`src/rtl/pipe_latch_elastic.sv`:
```
// Elastic pipeline latch: a chain of STAGES registered stages, each with a
// main slot and a skid slot. Holds up to 2*STAGES payloads in FIFO order.
// The skid slot lets each stage accept one more payload after its downstream
// stalls. Because of that, ready is taken straight from a register and never
// passes combinationally through the chain.

module pipe_latch_elastic #(
    parameter int                 DATA_W    = 64,
    parameter int                 STAGES    = 1,
    parameter logic [DATA_W-1:0]  FLUSH_VAL = '0
) (
    input  logic                               CLK,
    input  logic                               nRST,
    input  logic                               in_valid,
    output logic                               in_ready,
    input  logic [DATA_W-1:0]                  in_data,
    output logic                               out_valid,
    input  logic                               out_ready,
    output logic [DATA_W-1:0]                  out_data,
    input  logic                               flush,
    output logic [$clog2(2*STAGES+1)-1:0]      occupancy
);

    localparam int OCC_W = $clog2(2*STAGES+1);

    logic [STAGES-1:0] m_v;
    logic [STAGES-1:0] s_v;
    logic [DATA_W-1:0] m_d [STAGES];
    logic [DATA_W-1:0] s_d [STAGES];

    logic [STAGES-1:0] up_valid;
    logic [STAGES-1:0] dn_ready;
    logic [STAGES-1:0] up_fire;
    logic [STAGES-1:0] dn_fire;
    logic [DATA_W-1:0] up_data [STAGES];

    logic in_fire;
    logic out_fire;

    for (genvar k = 0; k < STAGES; k++) begin : g_stage
        logic              mv;
        logic              sv;
        logic [DATA_W-1:0] md;
        logic [DATA_W-1:0] sd;

        // Stage k is fed by the block input or by stage k-1. A flush gates the
        // block input so that nothing enters during a squash.
        if (k == 0) begin : g_first
            assign up_valid[k] = in_valid & ~flush;
            assign up_data[k]  = in_data;
        end else begin : g_chain
            assign up_valid[k] = m_v[k-1];
            assign up_data[k]  = m_d[k-1];
        end

        // Stage k drains into stage k+1 or into the block output. Nothing
        // leaves the block during a flush.
        if (k == STAGES-1) begin : g_last
            assign dn_ready[k] = out_ready & ~flush;
        end else begin : g_mid
            assign dn_ready[k] = ~s_v[k+1];
        end

        assign up_fire[k] = up_valid[k] & ~s_v[k];
        assign dn_fire[k] = m_v[k] & dn_ready[k];

        assign m_v[k] = mv;
        assign s_v[k] = sv;
        assign m_d[k] = md;
        assign s_d[k] = sd;

        // Main/skid update. The skid always refills main before any newer
        // entry, which keeps the FIFO order. up_fire cannot occur while the
        // skid is full, so the skid is never overwritten.
        always_ff @(posedge CLK or negedge nRST) begin
            if (!nRST) begin
                mv <= 1'b0;
                sv <= 1'b0;
                md <= FLUSH_VAL;
                sd <= FLUSH_VAL;
            end else if (flush) begin
                mv <= 1'b0;
                sv <= 1'b0;
                md <= FLUSH_VAL;
                sd <= FLUSH_VAL;
            end else if (!mv || dn_fire[k]) begin
                if (sv) begin
                    mv <= 1'b1;
                    md <= sd;
                    sv <= 1'b0;
                end else begin
                    mv <= up_fire[k];
                    if (up_fire[k]) begin
                        md <= up_data[k];
                    end
                end
            end else if (up_fire[k]) begin
                sd <= up_data[k];
                sv <= 1'b1;
            end
        end
    end

    assign in_ready  = ~s_v[0] & ~flush;
    assign out_valid = m_v[STAGES-1] & ~flush;
    assign out_data  = m_d[STAGES-1];

    assign in_fire  = in_valid & in_ready;
    assign out_fire = out_valid & out_ready;

    // Occupancy is tracked as a running count of block-level transfers. This
    // avoids a popcount over every slot.
    always_ff @(posedge CLK or negedge nRST) begin
        if (!nRST) begin
            occupancy <= '0;
        end else if (flush) begin
            occupancy <= '0;
        end else if (in_fire && !out_fire) begin
            occupancy <= occupancy + OCC_W'(1);
        end else if (!in_fire && out_fire) begin
            occupancy <= occupancy - OCC_W'(1);
        end
    end

endmodule
```
`config.mk`:
```
export PLATFORM = asap7
export DESIGN_NAME = pipe_latch_elastic
export DESIGN_NICKNAME = d
export VERILOG_FILES = /design/src/rtl/pipe_latch_elastic.sv
export SDC_FILE = /design/constraint.sdc
export NUM_CORES = 1
export LEC_CHECK = 0
export BUFFER_PORTS_ARGS = -buffer_cell BUFx2_ASAP7_75t_R
export CAP_MARGIN = 40
export CELL_PAD_IN_SITES_DETAIL_PLACEMENT = 1
export CELL_PAD_IN_SITES_GLOBAL_PLACEMENT = 1
export CORE_UTILIZATION = 45
export CORNER = WC
export CTS_CLUSTER_DIAMETER = 8
export DETAILED_ROUTE_END_ITERATION = 7
export PLACE_DENSITY_LB_ADDON = 0.25
export SYNTH_ARGS = -nofsm -noshare
export SYNTH_HDL_FRONTEND = slang
export SYNTH_SLANG_ARGS = --single-unit
```
`constraint.sdc`:
```
# times in ps, capacitances in fF
create_clock -name CLK -period 560 [get_ports CLK]
set_input_delay 56 -clock CLK [delete_from_list [all_inputs] [get_ports CLK]]
set_output_delay 56 -clock CLK [all_outputs]
set_load 2 [all_outputs]
```
Yosys cells after proc, flatten, opt, wreduce, memory -nomap -nowiden
Index checks and enable logic that the tools add are counted.

cells by class
  $add $sub $neg = 2
  eq/ne operators = 1
  mux-type cells = 15
  bitwise operators = 10
  reduce and logical (&&, ||, !) cells = 13

operators with widths
  operator                                          number
  2-to-1 mux 64 bit                                 6
  nonzero test 3 bit                                3
  bitwise AND 1 bit                                 8
  2-to-1 mux 1 bit                                  6
  2-to-1 mux 2 bit                                  3
  AND reduction 2 bit                               2
  nonzero test 2 bit                                2
  zero test 1 bit                                   3
  adder 2 x 1 -> 2 bit, second input constant       1
  logical AND 1 bit                                 2
  != test 2 bit, second input constant              1
  NOT 1 bit                                         2
  subtractor 2 x 1 -> 2 bit, second input constant  1
  logical OR 1 bit                                  1

word-level totals
  register bits = 132
  input port bits = 69
  output and inout bits = 68
  word-level logic and storage cells = 46

Depth between registers and ports, before layout
Gate-level depths: netlist of the first run.

  depth in word-level cells = 8
  depth in mapped cells = 7

Worst setup path before layout of the first run
No wires, ideal clock.

  path type = reg-to-reg
  from = register g_stage[0].sv
  to = register g_stage[0].sd[40]
  setup time = 33.3 ps
  arrival time = 369.7 ps
  path slack = 157.1 ps
  stages on the path, launching flop included = 8
  path buffers = 3
  clock period less this slack = 402.9 ps
  cells stage by stage = DFFASRHQNx1 > NAND2x1 > OR4x1 > BUFx6f > BUFx4f > NAND2x1 > OA211x2 > BUFx2

between the ends
  word-level cells in the longest chain between the ends = 4

ends and longest elaborated chain
  what                                  line  source
  start: declaration                    42    logic sv;
  start signal: assignment              78    sv <= 1'b0;
  start signal: assignment              83    sv <= 1'b0;
  start signal: assignment              90    sv <= 1'b0;
  NOT 1 bit                             64    assign up_fire[k] = up_valid[k] & ~s_v[k];
  bitwise AND 1 bit                     64
  nonzero test 2 bit (no source line)   n/a
  AND reduction 2 bit (no source line)  n/a
  end signal: assignment                98    sd <= up_data[k];
  end: declaration                      44    logic [DATA_W-1:0] sd;

Every way passes these cells.
A chain may end at the register's enable or synchronous reset.

Final worst setup path of the first run
  from = register g_stage[0].sv
  to = output port in_ready

between the ends
  word-level cells in the longest chain between the ends = 2

ends and longest elaborated chain
  what               line  source
  NOT 1 bit          104   assign in_ready = ~s_v[0] & ~flush;
  bitwise AND 1 bit  104
  end: declaration   15    output logic in_ready,

Every way passes these cells.

==> results of run 1 <==
per-stage QoR:
step	util (%)	std cells	worst slack, ps
final	58.1	1132	45.0
after global routing	58.1	1132	25.6
after floorplan	-	823	157
after CTS	58.1	1132	43.2
after detailed placement	52.0	995	116
after global placement	52.0	995	124
state kept, by name, summed over array words and instances, names as in the netlist:
name and flops:
g_stage.sd 64, out_data 64, occupancy 2, g_stage.mv 1
g_stage.sv 1
logic make-up after synthesis:
group	count (synthesis)
AO/OA/AOI/OAI	234
buffers and inverters	155
other	1
AND/OR/NAND/NOR	170
flip-flops	132
cells in the final DEF, fill, tap and decap left out, types with 2 or more instances in the layout:
master | netlist | final
OA211x2 | 30 | 30
INVx1 | 70 | 69
DFFASRHQNx1 | 132 | 132
INVx3 | 0 | 2
AOI21x1 | 3 | 3
BUFx3 | 5 | 2
NAND2x1 | 31 | 31
BUFx5 | 0 | 5
OA21x2 | 37 | 37
BUFx10 | 0 | 19
BUFx8 | 0 | 5
OR4x1 | 2 | 2
BUFx2 | 73 | 247
BUFx6f | 4 | 2
AND3x1 | 65 | 65
TIEHIx1 | 1 | 132
AO21x1 | 128 | 128
OAI21x1 | 35 | 35
NOR2x1 | 67 | 67
INVx4 | 0 | 4
final cells by class:
class                      count  share of cell area (%)
clock buffer                  27                    4.02
tie                          132                    4.64
tap                          108                    2.53
multi-input combinational    404                    30.6
clock inverter                 5                   0.328
timing repair buffer         254                    15.2
inverter                      70                    2.50
sequential                   132                    40.2
synth_stat cells (all sizes together):
| master | number |
|---|---|
| AND3 | 65 |
| OR4 | 2 |
| TIEHI | 1 |
| INV | 70 |
| OR3 | 1 |
| AO21 | 128 |
| OA211 | 30 |
| OR2 | 1 |
| BUF | 85 |
| OA21 | 37 |
| NAND2 | 31 |
| OAI21 | 35 |
| NOR3 | 1 |
| AOI211 | 1 |
| AND4 | 1 |
| NOR2 | 67 |
| AND2 | 1 |
| DFFASRHQN | 132 |
| AOI21 | 3 |
path summary, 6_finish.rpt:
check / slack [ps] / end / depth (start not counted)
max: 45 / in_ready / 3
min: 9 / g_stage[0].sv$_DFFE_PN0P_ / 4
max reg2reg: 90 / g_stage[0].sd[55]$_DFFE_PN0P_ / 4
max in group asynchronous: 363 / g_stage[0].sd[14]$_DFFE_PN0P_ / 4
min reg2reg: 102 / out_data[62]$_DFFE_PN0P_ / 2
min in group asynchronous: 14 / out_data[20]$_DFFE_PN0P_ / 3
power by group through the flow:
stage / combinational (W) / sequential (W) / clock [W]
detailed placement: 0.0000785 / 0.000161 / 0
global placement: 0.0000774 / 0.000160 / 0
finish: 0.0000888 / 0.000157 / 0.000231
floorplan: 0.0000544 / 0.000160 / 0
global route: 0.0000941 / 0.000158 / 0.000241
CTS: 0.0000887 / 0.000158 / 0.000233
worst max-delay path, delay by kind of cell (launching register included):
| family | cells | cell delay [ps] |
|---|---|---|
| AND/OR/NAND/NOR | 1 | 71 |
| flip-flops | 1 | 114 |
| buffers and inverters | 2 | 134 |
layer usage:
metal  part of all wire (%)  vias up  wire (um)  track usage (%)
M1                        -     2775          -                -
M2                       35     4151        801             21.3
M3                       53      384       1200             21.9
M4                      8.4       97        192             2.81
M5                      3.6        0         82             3.08
M6                        0        0          0                0
M7                        0        -          0                0
==> out/qor.yml, run 1 <==
detailed_routing:
  ant_nets: 0
  wirelength_um: 2280
  viasPerCell: 6.54
  first_pass_iters: 3
  wl_per_cell_um: 2.01
  drc_errors: 0
  num_vias: 7407
  drt_iter0_drc: 149
clocking:
  clkTransAtPathRegs_ps: 20
  htree_levels: 4
  numCtsBuffers: 17
  holdBufCountCts: 105
  insertion_delay_ps: 123
  cts_resized: 0
  cts_root_buf: "BUFx4"
  cts.sinks: 132
  clockBufferDepth: 2
  postCtsSetupBuffers: 0
  cts_tree: "done"
pwr:
  clockPowerShare_pct: 48.4
  internal-power_w: 0.000336
  combPwrFrac_pct: 18.6
  leakage_nw: 1290
  ir_drop_mv: 1.56
  seqPwrFrac_pct: 33.0
  p_sw_w: 0.000140
  powerDensity_nw_per_um2: 3830
  finalPower_w: 0.000477
  p_sw_share_pct: 29.3
worst_setup_path:
  worstPathRequired_ps: 504
  crit_start: "g_stage[0].sv$_DFFE_PN0P_"
  critPathKind: "reg -> out"
  cp-end-kind: "primary output"
  critPathArrivalTime_ps: 459
  worstPathCellList: "BUFx6f -> AND2x2 -> BUFx2"
  cpPeakStageDelay_ps: 114
  r2r_start: "g_stage[0].sv$_DFFE_PN0P_"
  crit_path_top_delay_cell: "DFFASRHQNx1"
  worst_setup_path_start_kind: "register"
  path_max_fanout: 101
die:
  num_io_pins: 137
  die_y_um: 16.8
  core_area_sq_um: 214
  rows: 54
  die-area_sq_um: 281
  dieWidth_um: 16.8
  start_util_pct: 45.8
global_routing:
  grt_max_degree: 102
  grt_pass1_vias: 7461
  grt_overflow: 0
  grt_pass1_wl_um: 3710
  grt_use_total_pct: 10.1
yosys:
  synth_compound_area_share_pct: 23.5
  avgSynthCellArea_sq_um: 0.142
  synth-seq-cells: 132
  synth_area_sq_um: 98.1
  yosys.area_share.simple_pct: 15.3
  synth_top_area_cell: "DFFASRHQNx1"
  synth_top_area_share_pct: 51.0
  syn_inst: 692
  synth.distinct_cells: 23
  synth_comb_area_leader: "compound AO/OA/AOI/OAI gates"
  synth_xor_area_share_pct: 0
  yosysSeqAreaShare_pct: 51.0
  synthTopCellsByArea: "DFFASRHQNx1 51%, AO21x1 11%, NOR2x1 6.0%"
  synthAdderAreaFrac_pct: 0
  ys_warn_count: 1
timing:
  rsz0062_at_grt: "false"
  hold_violations: 0
  whs_ps: 9.44
  fmax_mhz: 1940
  final.setup_skew_ps: 7.16
  worstMarginPinSlew_ps: 249
  finalMaxSlewViolations: 0
  fin_crit_sh_pct: 92.0
  setup_viol: 0
  setup_tns_ps: 0
  period_minus_slack_ps: 515
  relSlewSlack_pct: 22.1
cells_and_area:
  diodes: 0
  fillers: 1626
  drive_gt1_share_pct: 34.8
  nNetsFinal: 1080
  area_growth_pct: 26.9
  multi_input_area_sq_um: 38.1
  ff_latch_area_sq_um: 50.0
  final_area_sq_um: 124
run_status:
  outcome: "finished clean"
job:
  cap_viol_max_count: 0
place:
  place_area_sq_um: 111
  port_buffers: 136
  place.gp.congestion: 0.535
  dp.final_hpwl_um: 1480
min_path:
  min_from: "out_ready"
  hold_class: "in -> reg"
Power figures use the tool's default switching activity.
==> run 2, diff against run 1 <==
BUFFER_PORTS_ARGS = -buffer_cell BUFx4_ASAP7_75t_R   (was -buffer_cell BUFx2_ASAP7_75t_R)
==> run 2 against run 1 <==
Effect of this change:
- combinational power increased by 6.4%
- final cell count decreased by 2.5%
- worst hold slack got worse by 1.6 ps
- sequential share of layout area decreased by 0.54 points
- global-route usage decreased by 0.30 points
- largest power group unchanged
- power decreased by 0.37%
- critical path depth unchanged
==> out/qor.yml, run 2 (synthesized netlist as in run 1, its figures left out) <==
worst_setup_path:
  critPathKind: "reg -> out"
  worstPathRequired_ps: 504  # about the same
  r2r_start: "g_stage[0].mv$_DFFE_PN0P_"
  reg2reg_to: "out_data[59]$_DFFE_PN0P_"
  worst_setup_path_start_kind: "register"
  worst-r2r-cell-count: 5  # +1
  critPathArrivalTime_ps: 474  # +15 ps
  ff2ff_setup_slack_ps: 81  # -9 ps
  cp-end-kind: "primary output"
  path_max_fanout: 51  # -50%
global_routing:
  grt_overflow: 0  # unchanged
  grt_use_total_pct: 9.79  # -0.30 points
  grt_max_degree: 79  # -23%
  grt_pass1_vias: 7190  # -3.6%
  grt_pass1_wl_um: 3580  # -3.6%
clocking:
  cts_root_buf: "BUFx4"
  cts.sinks: 132  # unchanged
  insertion_delay_ps: 122  # about the same
  clockBufferDepth: 2  # unchanged
  clkTransAtPathRegs_ps: 21  # about the same
  cts_tree: "done"
  cts_resized: 0  # unchanged
  postCtsSetupBuffers: 0  # unchanged
  htree_levels: 4  # unchanged
  numCtsBuffers: 17  # unchanged
cells_and_area:
  drive_gt1_share_pct: 32.9  # -1.8 points
  area_growth_pct: 28.7
  nNetsFinal: 1052  # -2.6%
  mostFrequentLayoutCells: "136 x BUFx4, 132 x DFFASRHQNx1, 132 x TIEHIx1"
  diodes: 0  # unchanged
  layout_commonest_cell: "BUFx4"
pwr:
  seqPwrFrac_pct: 33.1  # about the same
  combPwrFrac_pct: 19.9  # +1.3 points
  clockPowerShare_pct: 47.0  # -1.4 points
  p_sw_share_pct: 29.2  # -0.070 points
  internal-power_w: 0.000335  # -0.31%
  leakage_nw: 1400  # +8.8%
  powerDensity_nw_per_um2: 3770  # -1.7%
  finalPower_w: 0.000475  # -0.37%
  ir_drop_mv: 1.29  # -17%
  p_sw_w: 0.000139  # -0.61%
die:
  dieWidth_um: 16.8  # unchanged
  die_y_um: 16.8  # unchanged
  start_util_pct: 45.8  # unchanged
  rows: 54  # unchanged
  num_io_pins: 137  # unchanged
  die-area_sq_um: 281  # unchanged
  core_area_sq_um: 214  # unchanged
timing:
  worstMarginPinSlew_ps: 261  # +12.3 ps
  finalMaxSlewViolations: 0  # unchanged
  final.setup_skew_ps: 7.15  # -0.00929 ps
  period_minus_slack_ps: 530  # +14.7 ps
  rsz0062_at_grt: "false"
  fin_crit_sh_pct: 94.6  # +2.6 points
  fmax_mhz: 1890  # -2.8%
  hold_violations: 0  # unchanged
  setup_viol: 0  # unchanged
  setup_tns_ps: 0  # unchanged
  relSlewSlack_pct: 18.3  # -3.8 points
min_path:
  hold_class: "in -> reg"
  whs_endpoint: "g_stage[0].sd[25]$_DFFE_PN0P_"
  min_from: "in_data[25]"
  holdPathStages: 3  # -1
job:
  cap_viol_max_count: 0  # unchanged
detailed_routing:
  wl_per_cell_um: 2.02  # +0.11%
  drt_iter0_drc: 176  # +18%
  drc_errors: 0  # unchanged
  num_vias: 7268  # -1.9%
  ant_nets: 0  # unchanged
  first_pass_iters: 3  # unchanged
  wirelength_um: 2230  # -2.4%
  viasPerCell: 6.58  # +0.61%
run_status:
  outcome: "finished clean"
place:
  port_buffers: 136  # unchanged
  dp.final_hpwl_um: 1480  # +0.40%
  place.gp.congestion: 0.539  # +0.75%
[run 2: changes by cell type in the layout (fill, tap and decap cells not counted)]
cell    before  now
BUFx5        5    4
BUFx6f       2    3
INVx3        2    5
BUFx2      247   85
INVx4        4    2
BUFx8        5    3
BUFx4        1  136
[run 2: area by class of cell]
cell class / instances / area, sq um
clock buffer: 26 / 4.72
clock inverter: 6 / 0.467
fill: 1577 / 88.0
inverter: 70 / 3.09
multi-input combinational: 404 / 38.1
sequential: 132 / 50.0
tap: 108 / 3.15
tie: 132 / 5.77
timing repair buffer: 226 / 20.8
[run 2: power groups by stage]
stage	Sequential (W)	Combinational (W)	Clock, W
after global routing	0.000158	0.0000996	0.000232
after detailed placement	0.000161	0.0000870	0
after global placement	0.000160	0.0000860	0
after CTS	0.000158	0.0000940	0.000225
after floorplan	0.000160	0.0000544	0
final	0.000157	0.0000945	0.000223
[run 2: critical path, cell delays in order (launching register included)]
cell and delay [ps]:
DFFASRHQNx1 110, BUFx3 100, AND2x2 72, BUFx4 43
[run 2: worst max-delay path by stage]
stage | from | slack, ps | end | cells past startpoint
3_3_place_gp | g_stage[0].mv$_DFFE_PN0P_ | 113 | out_data[59]$_DFFE_PN0P_ | 5
2_1_floorplan | g_stage[0].sv$_DFFE_PN0P_ | 157 | g_stage[0].sd[40]$_DFFE_PN0P_ | 7
5_1_grt | g_stage[0].sv$_DFFE_PN0P_ | 15 | in_ready | 3
6_report | g_stage[0].sv$_DFFE_PN0P_ | 30 | in_ready | 3
3_5_place_dp | g_stage[0].mv$_DFFE_PN0P_ | 103 | out_data[2]$_DFFE_PN0P_ | 5
4_1_cts | g_stage[0].sv$_DFFE_PN0P_ | 39 | in_ready | 3
[run 2: repair_timing]
item | 4_1_cts | 5_1_grt
endpoints found under the hold margin | 140 | 7
setup endpoints to repair | 0 | 0
hold buffers | 70 | 7
[run 2: layer usage]
metal / up-vias / global-route usage, % / routed length [um] / share of wire (%)
M7: - / 0 / 0 / 0
M6: 0 / 0 / 0 / 0
M5: 0 / 2.85 / 72 / 3.2
M4: 87 / 2.98 / 174 / 7.8
M3: 367 / 20.7 / 1170 / 52
M2: 4095 / 21.2 / 814 / 37
M1: 2719 / - / - / -
[run 2: per-stage QoR]
stage	worst slack (ps)	utilization (%)	hold WS [ps]	cell area, sq um	std cells
after floorplan	157	-	27.8	104	823
after global placement	113	53.9	102	115	995
after detailed placement	103	53.9	103	115	995
after CTS	38.9	58.7	2.50	126	1097
after global routing	14.6	58.9	0.000749	126	1104
final	30.3	58.9	7.84	126	1104
==> run 3, diff against run 2 <==
CORE_UTILIZATION = 41   (was 45)
clock period = 460 ps   (was 560 ps; I/O delays follow)
==> run 3 against run 2 <==
Effect of this change:
- via count rose by 2.7%
- critical path depth rose by 3
- critical path type is now reg -> reg
- setup slack got worse by 16 ps
- combinational power rose by 26%
- register-to-register slack got worse by 67 ps
==> out/qor.yml, run 3 (synthesized netlist as in run 1, its figures left out) <==
die:
  die-area_sq_um: 305  # +8.6%
  rows: 56  # +3.7%
  dieWidth_um: 17.5  # +4.2%
  start_util_pct: 42.1  # -3.6 points
  core_area_sq_um: 233  # +8.7%
  num_io_pins: 137  # unchanged
  die_y_um: 17.5  # +4.2%
worst_setup_path:
  reg2reg_to: "g_stage[0].sd[52]$_DFFE_PN0P_"
  crit_path_top_delay_cell: "DFFASRHQNx1"
  cp-endpoint: "g_stage[0].sd[52]$_DFFE_PN0P_"
  worstPathCellList: "BUFx3 -> NAND2x1 -> OR4x1 -> BUFx5 -> NAND2x1 -> OA211x2"
  crit_start: "g_stage[0].sv$_DFFE_PN0P_"
  critPathArrivalTime_ps: 536  # +63 ps
  cp_num_buf_inv: 2  # unchanged
  critPathTopFamily: "simple AND/OR/NAND/NOR gates"
  worst-r2r-cell-count: 6  # +1
  worstPathRequired_ps: 551  # +47 ps
  cp-end-kind: "register"
  cp_common_cell: "NAND2x1"
  r2r_start: "g_stage[0].sv$_DFFE_PN0P_"
  ff2ff_setup_slack_ps: 14  # -67 ps
  critPathKind: "reg -> reg"
  path_max_fanout: 46  # -9.8%
  crit_cells: 6  # +3
  worst_setup_path_start_kind: "register"
  cpPeakStageDelay_ps: 99  # -11 ps
detailed_routing:
  drc_errors: 0  # unchanged
  top_layer: "M5"
  routed-wl-m4_um: 180  # +3.4%
  num_vias: 7464  # +2.7%
  m2Wirelength_um: 871  # +7.0%
  wirelength_um: 2310  # +3.5%
  wl_m3_um: 1190  # +1.8%
  ant_nets: 0  # unchanged
  drt_iter0_drc: 172  # -2.3%
  viasPerCell: 6.51  # -1.1%
  wl_per_cell_um: 2.01  # -0.25%
  first_pass_iters: 4  # +1
timing:
  final.setup_skew_ps: 7.12  # -0.0328 ps
  setup_tns_ps: 0  # unchanged
  layout_setup_ws_ps: 14.2  # -16.1 ps
  period_minus_slack_ps: 446
  fmax_mhz: 2240
  rsz0062_at_grt: "false"
  worstMarginPinSlew_ps: 245  # -16.2 ps
  hold_violations: 0  # unchanged
  setup_viol: 0  # unchanged
  relSlewSlack_pct: 23.4  # +5.1 points
  fin_crit_sh_pct: 96.9
  finalMaxSlewViolations: 0  # unchanged
  whs_ps: 3.28  # -4.56 ps
clocking:
  cts.sinks: 132  # unchanged
  insertion_delay_ps: 123  # about the same
  cts_root_buf: "BUFx4"
  htree_levels: 4  # unchanged
  clockBufferDepth: 2  # unchanged
  cts_tree: "done"
  numCtsBuffers: 17  # unchanged
  clkTransAtPathRegs_ps: 22  # about the same
cells_and_area:
  area_growth_pct: 32.3
  layout_commonest_cell: "BUFx4"
  nNetsFinal: 1090  # +3.6%
  fillers: 1711  # +8.5%
  drive_gt1_share_pct: 35.4  # +2.5 points
  diodes: 0  # unchanged
  mostFrequentLayoutCells: "137 x BUFx4, 132 x DFFASRHQNx1, 132 x TIEHIx1"
  final_area_sq_um: 130  # +2.8%
  finish.utilization_pct: 55.7  # -3.2 points
pwr:
  clockPowerShare_pct: 47.1  # about the same
  leakage_nw: 1460  # +4.4%
  p_sw_w: 0.000177  # +28%
  internal-power_w: 0.000409  # +22%
  combPwrFrac_pct: 20.3  # +0.4 points
  p_sw_share_pct: 30.1  # +0.91 points
  ir_drop_mv: 1.80  # +39%
  seqPwrFrac_pct: 32.6  # -0.5 points
  powerDensity_nw_per_um2: 4530  # +20%
place:
  place_area_sq_um: 116  # +0.82%
  dp.final_hpwl_um: 1520  # +2.9%
  port_buffers: 136  # unchanged
  place_ws_ps: 48.0  # -54.9 ps
  place.gp.congestion: 0.539  # about the same
global_routing:
  grt_pass1_wl_um: 3750  # +4.8%
  grt_overflow: 0  # unchanged
  grt_max_degree: 59  # -25%
  grt_pass1_vias: 7582  # +5.5%
  grt_use_total_pct: 9.47  # -0.32 points
job:
  cap_viol_max_count: 0  # unchanged
min_path:
  hold_class: "in -> reg"
run_status:
  outcome: "finished clean"
run 3: worst min-delay path by stage:
| stage | startpoint | endpoint | slack, ps | cells after the start |
|---|---|---|---|---|
| final | in_valid | g_stage[0].mv$_DFFE_PN0P_ | 3 | 4 |
| after detailed placement | nRST | out_data[14]$_DFFE_PN0P_ | 72 | 1 |
| after global routing | in_data[48] | g_stage[0].sd[48]$_DFFE_PN0P_ | 0.03 | 3 |
| after CTS | in_valid | g_stage[0].mv$_DFFE_PN0P_ | 0.2 | 4 |
| after floorplan | nRST | g_stage[0].mv$_DFFE_PN0P_ | 18 | 0 |
| after global placement | nRST | out_data[17]$_DFFE_PN0P_ | 71 | 1 |
run 3: final cells by class:
| cell class | count | area [sq um] | share of cell area (%) |
|---|---|---|---|
| Clock buffer | 23 | 4.51 | 3.47 |
| Clock inverter | 9 | 0.787 | 0.607 |
| Inverter | 70 | 3.09 | 2.38 |
| Multi-Input combinational cell | 404 | 38.1 | 29.4 |
| Sequential cell | 132 | 50.0 | 38.6 |
| Tap cell | 112 | 3.27 | 2.52 |
| Tie cell | 132 | 5.77 | 4.45 |
| Timing Repair Buffer | 264 | 24.2 | 18.6 |
run 3: metrics by stage:
| step | total power, W | cells |
|---|---|---|
| 6_report | 0.000588 | 1146 |
| 5_1_grt | 0.000607 | 1146 |
| 4_1_cts | 0.000592 | 1145 |
| 3_5_place_dp | 0.000302 | 1005 |
| 3_3_place_gp | 0.000300 | 1005 |
| 2_1_floorplan | 0.000260 | 823 |
run 3: worst register-to-register path, stage by stage (launching register included):
cell         delay [ps]
DFFASRHQNx1          99
BUFx3                38
NAND2x1              28
OR4x1                73
BUFx5                78
NAND2x1              54
OA211x2              45
run 3: power by group through the flow:
stage | combinational [W] | clock, W | sequential (W)
4_1_cts | 0.000119 | 0.000281 | 0.000192
3_5_place_dp | 0.000106 | 0 | 0.000195
6_report | 0.000119 | 0.000277 | 0.000192
5_1_grt | 0.000126 | 0.000289 | 0.000192
3_3_place_gp | 0.000105 | 0 | 0.000195
2_1_floorplan | 0.0000661 | 0 | 0.000194
run 3: routing by layer:
metal  vias to the layer above  track usage [%]
M7                           -                0
M5                           0             2.40
M1                        2795                -
M3                         397             19.8
M6                           0                0
M2                        4190             21.1
M4                          82             2.91
run 3: timing repair:
item | in CTS | in global routing
setup buffers | 2 | 0
hold buffers | 105 | 1
gates resized for setup | 4 | 0
endpoints found under the hold margin | 102 | 3
endpoints found under the setup margin | 1 | 0
